--- src/rtl/i2c_pkg.sv ---
// Shared state encoding and bus-level constants for the I2C target register file.
package i2c_pkg;

  typedef enum logic [3:0] {
    IDLE,
    ADDR,
    ADDR_ACK,
    REG,
    REG_ACK,
    WDATA,
    WDATA_ACK,
    RDATA,
    RDATA_ACK,
    WAIT_STOP
  } i2c_tgt_state_t;

  localparam logic I2C_ACK  = 1'b0;
  localparam logic I2C_NACK = 1'b1;
  localparam logic RW_WRITE = 1'b0;
  localparam logic RW_READ  = 1'b1;

endpackage

--- src/rtl/i2c_bus_monitor.sv ---
// Synchronises raw SCL/SDA and turns them into registered edge and START/STOP pulses.
// Every pulse appears 3 clk after the pin change; sda_level is aligned with scl_rise.
module i2c_bus_monitor (
  input  logic clk,
  input  logic reset,
  input  logic scl_i,
  input  logic sda_i,
  output logic scl_rise,
  output logic scl_fall,
  output logic start_det,
  output logic stop_det,
  output logic sda_level
);

  logic [1:0] scl_sync;
  logic [1:0] sda_sync;
  logic       scl_hist;

  // Sync stages reset to the idle-high bus level so leaving reset makes no edges.
  always_ff @(posedge clk) begin
    if (reset) begin
      scl_sync  <= 2'b11;
      sda_sync  <= 2'b11;
      scl_hist  <= 1'b1;
      sda_level <= 1'b1;
      scl_rise  <= 1'b0;
      scl_fall  <= 1'b0;
      start_det <= 1'b0;
      stop_det  <= 1'b0;
    end else begin
      scl_sync  <= {scl_sync[0], scl_i};
      sda_sync  <= {sda_sync[0], sda_i};
      scl_hist  <= scl_sync[1];
      sda_level <= sda_sync[1];
      scl_rise  <= scl_sync[1] & ~scl_hist;
      scl_fall  <= ~scl_sync[1] & scl_hist;
      start_det <= scl_sync[1] & scl_hist & sda_level & ~sda_sync[1];
      stop_det  <= scl_sync[1] & scl_hist & ~sda_level & sda_sync[1];
    end
  end

endmodule

--- src/rtl/i2c_target_regfile.sv ---
// I2C target serving a byte-wide register file with an auto-incrementing pointer.
// SDA_HOLD_CLKS must be at least 2.
module i2c_target_regfile
  import i2c_pkg::*;
#(
  parameter logic [6:0] DEV_ADDR      = 7'h50,
  parameter int         NREGS         = 16,
  parameter int         SDA_HOLD_CLKS = 4,
  parameter int         PTR_W         = $clog2(NREGS)
) (
  input  logic             clk,
  input  logic             reset,
  input  logic             scl_i,
  input  logic             sda_i,
  output logic             sda_oe,
  output logic             busy,
  output logic             wr_valid,
  output logic [PTR_W-1:0] wr_reg,
  output logic [7:0]       wr_data,
  output logic             rd_nack,
  input  logic [PTR_W-1:0] host_raddr,
  output logic [7:0]       host_rdata
);

  localparam int HOLD_W = $clog2(SDA_HOLD_CLKS);

  logic scl_rise, scl_fall, start_det, stop_det, sda_level;

  i2c_bus_monitor u_mon (
    .clk       (clk),
    .reset     (reset),
    .scl_i     (scl_i),
    .sda_i     (sda_i),
    .scl_rise  (scl_rise),
    .scl_fall  (scl_fall),
    .start_det (start_det),
    .stop_det  (stop_det),
    .sda_level (sda_level)
  );

  i2c_tgt_state_t    state;
  logic [7:0]        shift;
  logic [3:0]        bit_cnt;
  logic [PTR_W-1:0]  ptr;
  logic              rw;
  logic [HOLD_W-1:0] hold_cnt;
  logic              pend_oe;
  logic [7:0]        regs [NREGS];
  logic [7:0]        byte_in;

  assign byte_in    = {shift[6:0], sda_level};
  assign host_rdata = regs[host_raddr];

  // A drive change decided at an SCL fall is parked in pend_oe and applied
  // when hold_cnt expires, so SDA only moves well inside the SCL low phase.
  always_ff @(posedge clk) begin
    if (reset) begin
      state    <= IDLE;
      sda_oe   <= 1'b0;
      busy     <= 1'b0;
      wr_valid <= 1'b0;
      rd_nack  <= 1'b0;
      wr_reg   <= '0;
      wr_data  <= '0;
      ptr      <= '0;
      shift    <= '0;
      bit_cnt  <= '0;
      rw       <= 1'b0;
      hold_cnt <= '0;
      pend_oe  <= 1'b0;
      for (int i = 0; i < NREGS; i++) regs[i] <= '0;
    end else begin
      wr_valid <= 1'b0;
      rd_nack  <= 1'b0;
      if (hold_cnt != '0) begin
        hold_cnt <= hold_cnt - 1'b1;
        if (hold_cnt == HOLD_W'(1)) sda_oe <= pend_oe;
      end
      if (stop_det) begin
        state    <= IDLE;
        busy     <= 1'b0;
        sda_oe   <= 1'b0;
        hold_cnt <= '0;
      end else if (start_det) begin
        state    <= ADDR;
        bit_cnt  <= '0;
        sda_oe   <= 1'b0;
        hold_cnt <= '0;
      end else if (scl_rise) begin
        case (state)
          ADDR, REG, WDATA: begin
            shift   <= byte_in;
            bit_cnt <= bit_cnt + 1'b1;
            if (bit_cnt == 4'd7 && state == REG) ptr <= byte_in[PTR_W-1:0];
            if (bit_cnt == 4'd7 && state == WDATA) begin
              regs[ptr] <= byte_in;
              wr_valid  <= 1'b1;
              wr_reg    <= ptr;
              wr_data   <= byte_in;
              ptr       <= ptr + 1'b1;
            end
          end
          RDATA: bit_cnt <= bit_cnt + 1'b1;
          RDATA_ACK: begin
            ptr <= ptr + 1'b1;
            if (sda_level == I2C_NACK) begin
              rd_nack <= 1'b1;
              busy    <= 1'b0;
              state   <= WAIT_STOP;
            end
          end
          default: ;
        endcase
      end else if (scl_fall) begin
        case (state)
          ADDR: if (bit_cnt == 4'd8) begin
            bit_cnt <= '0;
            if (shift[7:1] == DEV_ADDR) begin
              state    <= ADDR_ACK;
              busy     <= 1'b1;
              rw       <= shift[0];
              pend_oe  <= 1'b1;
              hold_cnt <= HOLD_W'(SDA_HOLD_CLKS - 1);
            end else begin
              state <= WAIT_STOP;
            end
          end
          REG, WDATA: if (bit_cnt == 4'd8) begin
            bit_cnt  <= '0;
            state    <= (state == REG) ? REG_ACK : WDATA_ACK;
            pend_oe  <= 1'b1;
            hold_cnt <= HOLD_W'(SDA_HOLD_CLKS - 1);
          end
          ADDR_ACK, RDATA_ACK: begin
            if (state == RDATA_ACK || rw == RW_READ) begin
              state   <= RDATA;
              shift   <= regs[ptr];
              pend_oe <= ~regs[ptr][7];
            end else begin
              state   <= REG;
              pend_oe <= 1'b0;
            end
            hold_cnt <= HOLD_W'(SDA_HOLD_CLKS - 1);
          end
          REG_ACK, WDATA_ACK: begin
            state    <= WDATA;
            pend_oe  <= 1'b0;
            hold_cnt <= HOLD_W'(SDA_HOLD_CLKS - 1);
          end
          RDATA: begin
            if (bit_cnt == 4'd8) begin
              bit_cnt <= '0;
              state   <= RDATA_ACK;
              pend_oe <= 1'b0;
            end else begin
              shift   <= {shift[6:0], 1'b0};
              pend_oe <= ~shift[6];
            end
            hold_cnt <= HOLD_W'(SDA_HOLD_CLKS - 1);
          end
          default: ;
        endcase
      end
    end
  end

endmodule

--- config.mk ---
export PLATFORM = asap7
export DESIGN_NAME = i2c_target_regfile
export DESIGN_NICKNAME = d
export VERILOG_FILES = /design/src/rtl/i2c_pkg.sv /design/src/rtl/i2c_bus_monitor.sv /design/src/rtl/i2c_target_regfile.sv
export SDC_FILE = /design/constraint.sdc
export NUM_CORES = 1
export LEC_CHECK = 0
export ABC_CLOCK_PERIOD_IN_PS = 530
export BUFFER_PORTS_ARGS = -buffer_cell BUFx2_ASAP7_75t_R
export CAP_MARGIN = 25
export CORE_MARGIN = 1
export CORE_UTILIZATION = 30
export CORNER = WC
export DETAILED_ROUTE_END_ITERATION = 16
export PLACE_DENSITY = 0.55
export SYNTH_ARGS = -nofsm -noshare
export SYNTH_HDL_FRONTEND = slang
export SYNTH_SLANG_ARGS = --single-unit
--- constraint.sdc ---
# times in ps, capacitances in fF
create_clock -name clk -period 530 [get_ports clk]
set_input_delay 26.5 -clock clk [delete_from_list [all_inputs] [get_ports clk]]
set_output_delay 26.5 -clock clk [all_outputs]
set_load 2 [all_outputs]
==> impl_metrics.ini, run 1 <==
[run_status]
status = completed

[power_and_ir_drop]
p_comb_share_pct = 5.2
seq_power_share_pct = 44.3
swShare_pct = 24.22
p_int_uw = 549.8
powerDensity_nw_per_um2 = 4370
clkPwrFrac_pct = 50.5
p_leak_nw = 2382
ir_drop_mv = 2.359
p_sw_uw = 176.5
fin_total_pwr_uw = 728.7

[drt]
via_count = 11750
postRouteAntennaNets = 0
viasPerCell = 8.179
drcViolationCount = 0
postRouteWirelength_mm = 4.100
avgRoutedWirePerCell_um = 2.853
firstDrtPassIters = 4
first_iter_violations = 338

[timing]
fmax_ghz = 1.963
setup_tns_ps = 0
skew_ps = 12.20
whs_ps = 6.355
setup_viol_count_final = 0
rsz0062_at_grt = no
tightest_slew_ps = 278.5
fin_crit_sh_pct = 96.11
relSlewSlack_pct = 12.96
finalMaxSlewViolations = 0
finalHoldViolCount = 0
fin_crit_ps = 509.4

[cts]
root_buffer = BUFx8
clkTransAtPathRegs_ps = 22
cts-buffers-inserted = 17
clkSinkCount = 182
htree_levels = 4
postCtsSetupRepairBufs = 0
cts_buffer_depth = 2
clock_latency_ps = 123
cts_tree = done

[cells_and_area]
drive_gt1_share_pct = 30.53
syn_to_final_growth_pct = 7.542
largest_register_ffs = 128
final_cell_mix = DFFHQNx1 (172), OAI21x1 (137), INVx1 (137)
top_regs = regs: 128 flops, shift: 8 flops, wr_data: 8 flops
fill_cells = 2306
fin_cells = 1437
regMostFlops = regs
final_common_cell = DFFHQNx1
fin_nets = 1266
seqCellArea_um2 = 53.23
multi_input_area_um2 = 86.94
diodes = 0

[synth]
syn_nets = 1277
yosys_warnings = 1
syn_area_um2 = 155.0
ys_seq_area_share_pct = 34.23
yosys_register_bits = 182
syn_avg_cell_area_um2 = 0.1222
synth_cell_types = 44
ys_async_sr_fraction_pct = 0
ys.flop_type = DFFHQNx1
netlist_instances = 1269

[global_route]
grt_max_degree = 87
grt_pass1_vias = 10120
overflow = 0
grt_pass1_wl_mm = 6.003
track_usage_pct = 8.078

[critical_path]
crit_type = reg2reg
worstPathRequired_ps = 615
crit_fanout = 19
start_kind = flop
crit_arrival_ps = 595
worstSetupEndpointType = flop

[floorplanning]
die_y_um = 24.73
die_x_um = 24.73
io_pins = 32
core_um2 = 508.3
fp-row-count = 83
fp.dieArea_um2 = 611.7
start_util_pct = 30.50

[place]
dp.cells = 1396
post-dp-hpwl_mm = 2.775
numPortBuffers = 31
place_congestion = 0.5816

[min_path]
hold_path_class = in2reg

[job]
maxCapViolCount = 0
==> power groups by stage <==
stage / clock network, mW / registers (mW) / logic, mW
after detailed placement: 0 / 0.333 / 0.0370
after global routing: 0.383 / 0.322 / 0.0398
after floorplan: 0 / 0.333 / 0.0309
final: 0.368 / 0.323 / 0.0381
after global placement: 0 / 0.333 / 0.0369
after CTS: 0.372 / 0.323 / 0.0379
==> layout make-up <==
class / count / area share [%]
well taps: 166 / 2.903
flip-flops and latches: 182 / 31.93
repair buffers: 80 / 3.917
multi-input cells: 836 / 52.14
clock inverters: 13 / 1.635
inverters: 141 / 3.769
clock buffers: 19 / 3.708
==> critical path, cell delays in order, from the launching register on <==
cell	delay, ps
DFFHQNx1	131
AND4x1	74
AND4x1	50
BUFx5	52
NAND3x1	32
OR3x1	96
OAI21x1	30
==> path summary, 6_finish.rpt <==
| path | from | endpoint | slack, ps | cells after the start |
|---|---|---|---|---|
| setup / recovery | state[1]$_SDFFE_PP0P_ | regs[2][4]$_SDFFCE_PN0P_ | 21 | 6 |
| hold reg to reg | u_mon.scl_sync[0]$_SDFF_PP1_ | u_mon.scl_sync[1]$_SDFF_PP1_ | 68 | 1 |
| hold / removal | reset | u_mon.start_det$_SDFF_PP0_ | 6 | 5 |
| setup reg to reg | state[1]$_SDFFE_PP0P_ | regs[2][4]$_SDFFCE_PN0P_ | 21 | 6 |
==> what timing repair did <==
item | in CTS | in global routing
gates resized for setup | 0 | 0
hold endpoints to repair | 20 | 0
hold buffers | 9 | 0
==> Yosys cell counts, types with 2 or more instances <==
master / n / share of area [%]
AND5x1: 3 / 0.23
OR3x2: 48 / 3.2
BUFx6f: 5 / 0.47
BUFx2: 92 / 4.3
OR3x1: 119 / 6.7
AOI21x1: 6 / 0.45
AO21x1: 81 / 4.6
OA211x2: 106 / 8.0
AND4x2: 6 / 0.45
OAI22x1: 12 / 1.1
OR4x1: 8 / 0.53
AND3x1: 19 / 1.1
NOR2x1: 29 / 1.6
INVx1: 137 / 3.9
NAND3x1: 2 / 0.21
OAI21x1: 137 / 10
DFFHQNx1: 182 / 34
AND2x2: 46 / 2.6
AO221x1: 5 / 0.47
AND3x4: 5 / 0.66
NAND2x1: 108 / 6.1
INVx2: 2 / 0.075
BUFx3: 12 / 0.68
AO32x1: 7 / 0.53
AND4x1: 12 / 0.79
OA21x2: 28 / 1.8
AOI211x1: 5 / 0.56
OR2x2: 6 / 0.34
AOI22x1: 6 / 0.56
AND3x2: 2 / 0.13
NAND2x2: 9 / 0.85
OR5x1: 5 / 0.38
AOI221x1: 8 / 1.1
==> per-layer routing <==
layer	wire (µm)	part of all wire, %	global-route usage [%]
M2	1717	42	19.57
M5	75	1.8	1.841
M3	1958	48	15.66
M7	0	0	0
M4	349	8.5	2.327
M6	0	0	0
==> stage by stage <==
step,utilization [%],worst slack [ps],area (µm²)
after floorplan,-,96.25,155.0
after global placement,30.92,47.22,157.2
after detailed placement,30.92,44.39,157.2
after CTS,32.81,23.54,166.7
after global routing,32.81,4.420,166.7
final,32.81,20.64,166.7
==> kinds of logic after synthesis <==
family,count (synthesis),share of synthesized area (%)
flops,182,34.23
compound gates,406,29.94
xor+xnor,2,0.2069
simple gates,428,25.93
buf+inv,251,9.695
(Power assumes the default switching activity.)
==> inputs of run 2 (changes only) <==
- CORE_ASPECT_RATIO: not set -> 1.25
==> impl_metrics.ini, run 2 (synthesized netlist as in run 1, its figures left out) <==
[run_status]
status = finished, violations left
failed_checks = slew limit

[cts]
cts-buffers-inserted = 17
cts_buffer_depth = 2
cts_tree = done
post_cts_resize_count = 0
clock_latency_ps = 119
root_buffer = BUFx8
clkSinkCount = 182
clkTransAtPathRegs_ps = 21
htree_levels = 4
postCtsSetupRepairBufs = 0
ctsHoldBuffers = 6

[critical_path]
worstPathCellList = NAND2x1 -> OA211x2 -> OR3x1 -> OA211x2 -> AO21x1 -> BUFx2
crit_fanout = 3
cpMostUsedCell = OA211x2
cp_num_buf_inv = 1
worstSetupEndpointType = output port
start_kind = flop
crit_arrival_ps = 475
crit_type = reg2out
worstPathRequired_ps = 503
slowest_stage = DFFHQNx1
cpPeakStageDelay_ps = 96
crit_family = compound AO/OA/AOI/OAI gates

[power_and_ir_drop]
p_leak_nw = 2377
ir_drop_mv = 2.845
fin_total_pwr_uw = 733.4
powerDensity_nw_per_um2 = 4371

[place]
numPortBuffers = 31
dp.cells = 1417
dpl_cell_area_um2 = 157.7
place_congestion = 0.5981
post-dp-hpwl_mm = 2.881

[drt]
postRouteWirelength_mm = 4.068
viasPerCell = 7.975
via_count = 11600
postRouteAntennaNets = 0
wl_m3_mm = 2.220
drcViolationCount = 0
top_layer = M5
avgRoutedWirePerCell_um = 2.796
wl_m4_um = 236
wl_m2_mm = 1.529
firstDrtPassIters = 4
first_iter_violations = 306

[global_route]
track_usage_pct = 7.925
grt_pass1_vias = 9973
grt_max_degree = 102
grt_pass1_wl_mm = 5.977
overflow = 0

[timing]
tightest_slew_ps = 320.5
finalHoldViolCount = 0
setup_viol_count_final = 0
fmax_ghz = 1.994
finalMaxSlewViolations = 3
relSlewSlack_pct = -0.1480
rsz0062_at_grt = no
fin_crit_sh_pct = 94.61
fin_crit_ps = 501.4
skew_ps = 10.90
setup_tns_ps = 0

[cells_and_area]
fin_util_pct = 32.92
syn_to_final_growth_pct = 8.238
stdcell_area_um2 = 167.8
fin_cells = 1455
final_common_cell = DFFHQNx1
largest_register_ffs = 128
regMostFlops = regs
final_cell_mix = DFFHQNx1 (172), OAI21x1 (137), INVx1 (136)
top_regs = regs: 128 flops, shift: 8 flops, wr_data: 8 flops
diodes = 0
fin_nets = 1264
drive_gt1_share_pct = 30.50

[floorplanning]
core_um2 = 509.8
fp-row-count = 93
die_x_um = 22.33
die_y_um = 27.42
start_util_pct = 30.41
io_pins = 32
fp.dieArea_um2 = 612.3

[job]
maxCapViolCount = 0

[min_path]
hold_path_class = in2reg
[run 2: changes by cell type in the layout (fill, tap and decap cells not counted), moves of 2 or more]
cell / before / now
CKINVDCx5p33: 2 / 5
INVx5: 5 / 2
BUFx4f: 0 / 2
BUFx5: 4 / 2
[run 2: worst reg2reg max path: cells and delay by family, from the launching register on]
family,cells,stage delay (ps)
DFF,1,106
and+or+nand+nor,2,109
AOI/OAI and AO/OA,4,208
buffers and inverters,1,67
[run 2: layer usage]
layer | GRT usage [%] | vias to the layer above
M1 | - | 4394
M2 | 17.12 | 6610
M3 | 17.79 | 542
M4 | 1.303 | 58
M5 | 1.842 | 0
M6 | 0 | 0
M7 | 0 | -
[run 2: final timing paths]
check	cells after the start	startpoint	slack (ps)	endpoint
worst max-delay path	6	regs[9][7]$_SDFFCE_PN0P_	29	host_rdata[7]
worst min-delay path	3	reset	7	shift[3]$_SDFFE_PP0P_
worst max register to register	7	flop	29	shift[1]$_SDFFE_PP0P_
worst min register to register	1	u_mon.sda_sync[0]$_SDFF_PP1_	63	u_mon.sda_sync[1]$_SDFF_PP1_
[run 2: area by class of cell]
type,instances,area (µm²)
clock inverters,11,3.164
repair buffers,78,6.255
flip-flops and latches,182,53.23
well taps,186,5.424
inverters,141,6.299
multi-input cells,836,86.94
fillers,2296,342.0
clock buffers,21,6.503
[run 2: report_power, final]
part           internal [mW]  total, mW  switching (mW)
clock network          0.221      0.373           0.152
logic                 0.0144     0.0379          0.0217
registers              0.322      0.323        0.000696
[run 2: stage by stage]
step	hold WS, ps	setup WS [ps]
after global routing	12.96	16.88
after global placement	70.08	44.34
after floorplan	42.86	96.25
final	7.087	28.58
after CTS	16.37	23.81
after detailed placement	70.39	45.61
==> inputs of run 3 (changes only) <==
- ABC_AREA: not set -> 1
- ABC_CLOCK_PERIOD_IN_PS: 530 -> 430
- CELL_PAD_IN_SITES_DETAIL_PLACEMENT: not set -> 0
- CELL_PAD_IN_SITES_GLOBAL_PLACEMENT: not set -> 1
- PLACE_DENSITY: 0.55 -> 0.64
- clock period: 530 -> 430 ps (I/O delays scaled with it)
==> impl_metrics.ini, run 3 <==
[run_status]
status = finished, violations left
failed_checks = setup timing

[critical_path]
crit_fanout = 15
cpMostUsedCell = AOI21x1
worstPathCellList = BUFx12f -> BUFx12f -> AND2x2 -> OR3x1 -> AOI21x1 -> AOI21x1 -> NAND2x1 -> NAND2x1 -> AOI21x1
crit_arrival_ps = 527
cp_num_buf_inv = 2
worstSetupEndpointType = flop
crit_family = simple AND/OR/NAND/NOR gates
start_kind = flop
crit_type = reg2reg
slowest_stage = DFFHQNx3
cpPeakStageDelay_ps = 116
worstPathRequired_ps = 517

[timing]
setup_viol_count_final = 2
finalMaxSlewViolations = 0
rsz0062_at_grt = yes
tightest_slew_ps = 183.7
setup_slack_ps = -9.999
fin_crit_sh_pct = 102.3
fin_crit_ps = 440.0
finalHoldViolCount = 0
skew_ps = 12.11
fmax_ghz = 2.273
relSlewSlack_pct = 42.60
setup_tns_ps = -17.68

[global_route]
overflow = 0
track_usage_pct = 8.607
grt_max_degree = 39
grt_pass1_wl_mm = 6.377
grt_pass1_vias = 10360

[synth]
synth_compound_area_share_pct = 37.09
yosys_warnings = 1
ys_seq_area_share_pct = 34.08
synth_common_cells = DFFHQNx1 (182), AO21x1 (177), AOI21x1 (120)
synth_cell_types = 33
synth_top_area_share_pct = 34.08
yosys_register_bits = 182
ys_top_cells_by_area = DFFHQNx1 (34%), AO21x1 (9.9%), AOI21x1 (9.0%), OAI22x1 (8.2%), NAND2x1 (5.5%)
synth_fa_ha_area_share_pct = 0
ys_async_sr_fraction_pct = 0
synth_comb_area_leader = compound AO/OA/AOI/OAI gates
ys.flop_type = DFFHQNx1
synth-simple-area-share_pct = 21.18
synth_xor_area_share_pct = 0
synth_area_leader_cell = DFFHQNx1
syn_nets = 1207
yosysMostFrequentCell = DFFHQNx1
syn_area_um2 = 155.7
netlist_instances = 1199
syn_avg_cell_area_um2 = 0.1299

[power_and_ir_drop]
p_int_uw = 681.7
seq_power_share_pct = 42.9
clkPwrFrac_pct = 50.0
p_comb_share_pct = 7.2
p_sw_uw = 241.5
fin_total_pwr_uw = 925.8
ir_drop_mv = 2.549
swShare_pct = 26.09
powerDensity_nw_per_um2 = 5029
p_leak_nw = 2580

[floorplanning]
die_y_um = 27.47
die_x_um = 22.38
core_um2 = 515.3
io_pins = 32
fp.dieArea_um2 = 614.7
fp-row-count = 94
start_util_pct = 30.22

[cells_and_area]
largest_register_ffs = 128
drive_gt1_share_pct = 28.20
syn_to_final_growth_pct = 18.21
stdcell_area_um2 = 184.1
top_regs = regs: 128 flops, shift: 8 flops, wr_data: 8 flops
fin_nets = 1332
regMostFlops = regs
fill_cells = 2386
final_common_cell = DFFHQNx1
fin_cells = 1525
diodes = 0
fin_util_pct = 35.72
final_cell_mix = DFFHQNx1 (180), AO21x1 (177), BUFx2 (127)

[place]
post-dp-hpwl_mm = 3.150
numPortBuffers = 31
place_congestion = 0.5944
dpl_cell_area_um2 = 165.8
dp.cells = 1428

[drt]
first_iter_violations = 193
postRouteAntennaNets = 0
postRouteWirelength_mm = 4.409
viasPerCell = 7.591
firstDrtPassIters = 6
via_count = 11580
avgRoutedWirePerCell_um = 2.891
drcViolationCount = 0

[min_path]
hold_path_class = in2reg

[cts]
cts_tree = done
root_buffer = BUFx8
clkSinkCount = 182
cts-buffers-inserted = 17
htree_levels = 4
clock_latency_ps = 121
clkTransAtPathRegs_ps = 23
cts_buffer_depth = 2

[job]
maxCapViolCount = 0
## run 3: cell type report
type / count / area, µm² / area share (%)
multi-input cells: 828 / 91.71 / 49.82
flip-flops and latches: 182 / 53.11 / 28.86
repair buffers: 199 / 18.82 / 10.23
clock buffers: 19 / 5.949 / 3.232
well taps: 188 / 5.482 / 2.978
inverters: 95 / 4.651 / 2.527
clock inverters: 13 / 4.243 / 2.305
repair inverters: 1 / 0.1021 / 0.05545
## run 3: what timing repair did
| action | CTS | global route |
|---|---|---|
| resized for setup | 42 | 46 |
| setup endpoints to repair | 95 | 129 |
| hold buffers | 8 | 0 |
| hold endpoints to repair | 31 | 0 |
| setup buffers | 40 | 12 |
| gates cloned | 4 | 1 |
| pin swaps | 22 | 53 |
## run 3: power by group through the flow
stage	Sequential (mW)	Combinational, mW	Clock (mW)
after floorplan	0.410	0.0479	0
after global placement	0.410	0.0610	0
after detailed placement	0.410	0.0611	0
after CTS	0.397	0.0642	0.468
after global routing	0.396	0.0689	0.480
final	0.397	0.0663	0.463
## run 3: path summary, 6_finish.rpt
check / endpoint / startpoint / slack (ps) / cells after the start
min reg2reg: u_mon.scl_sync[1]$_SDFF_PP1_ / u_mon.scl_sync[0]$_SDFF_PP1_ / 69 / 1
min: u_mon.scl_sync[0]$_SDFF_PP1_ / scl_i / 16 / 5
max: shift[5]$_SDFFE_PP0P_ / flop / -10 / 9
max reg2reg: shift[5]$_SDFFE_PP0P_ / flop / -10 / 9
## run 3: worst min-delay path, cell delays in order
cell	delay, ps
BUFx2	23
BUFx2	26
BUFx2	26
OR2x2	32
BUFx2	28
## run 3: cell families (layout without fill, tap and decap cells)
family	after synthesis	in the layout
and+or+nand+nor	322	322
AOI/OAI and AO/OA	506	506
DFF	182	182
buffers and inverters	189	327
## run 3: metal layers
| metal | global-route usage, % | up-vias | wire [µm] |
|---|---|---|---|
| M7 | 0 | - | 0 |
| M6 | 0 | 0 | 0 |
| M5 | 1.857 | 0 | 81 |
| M4 | 1.972 | 50 | 310 |
| M3 | 18.53 | 590 | 2305 |
| M2 | 19.17 | 6543 | 1713 |
| M1 | - | 4394 | - |
## run 3: metrics by stage
step / setup slack, ps / hold slack (ps)
after floorplan: -12.15 / 37.86
after global placement: -11.41 / 62.80
after detailed placement: -12.75 / 63.71
after CTS: -11.97 / 7.144
after global routing: -12.59 / 13.09
final: -9.999 / 16.37
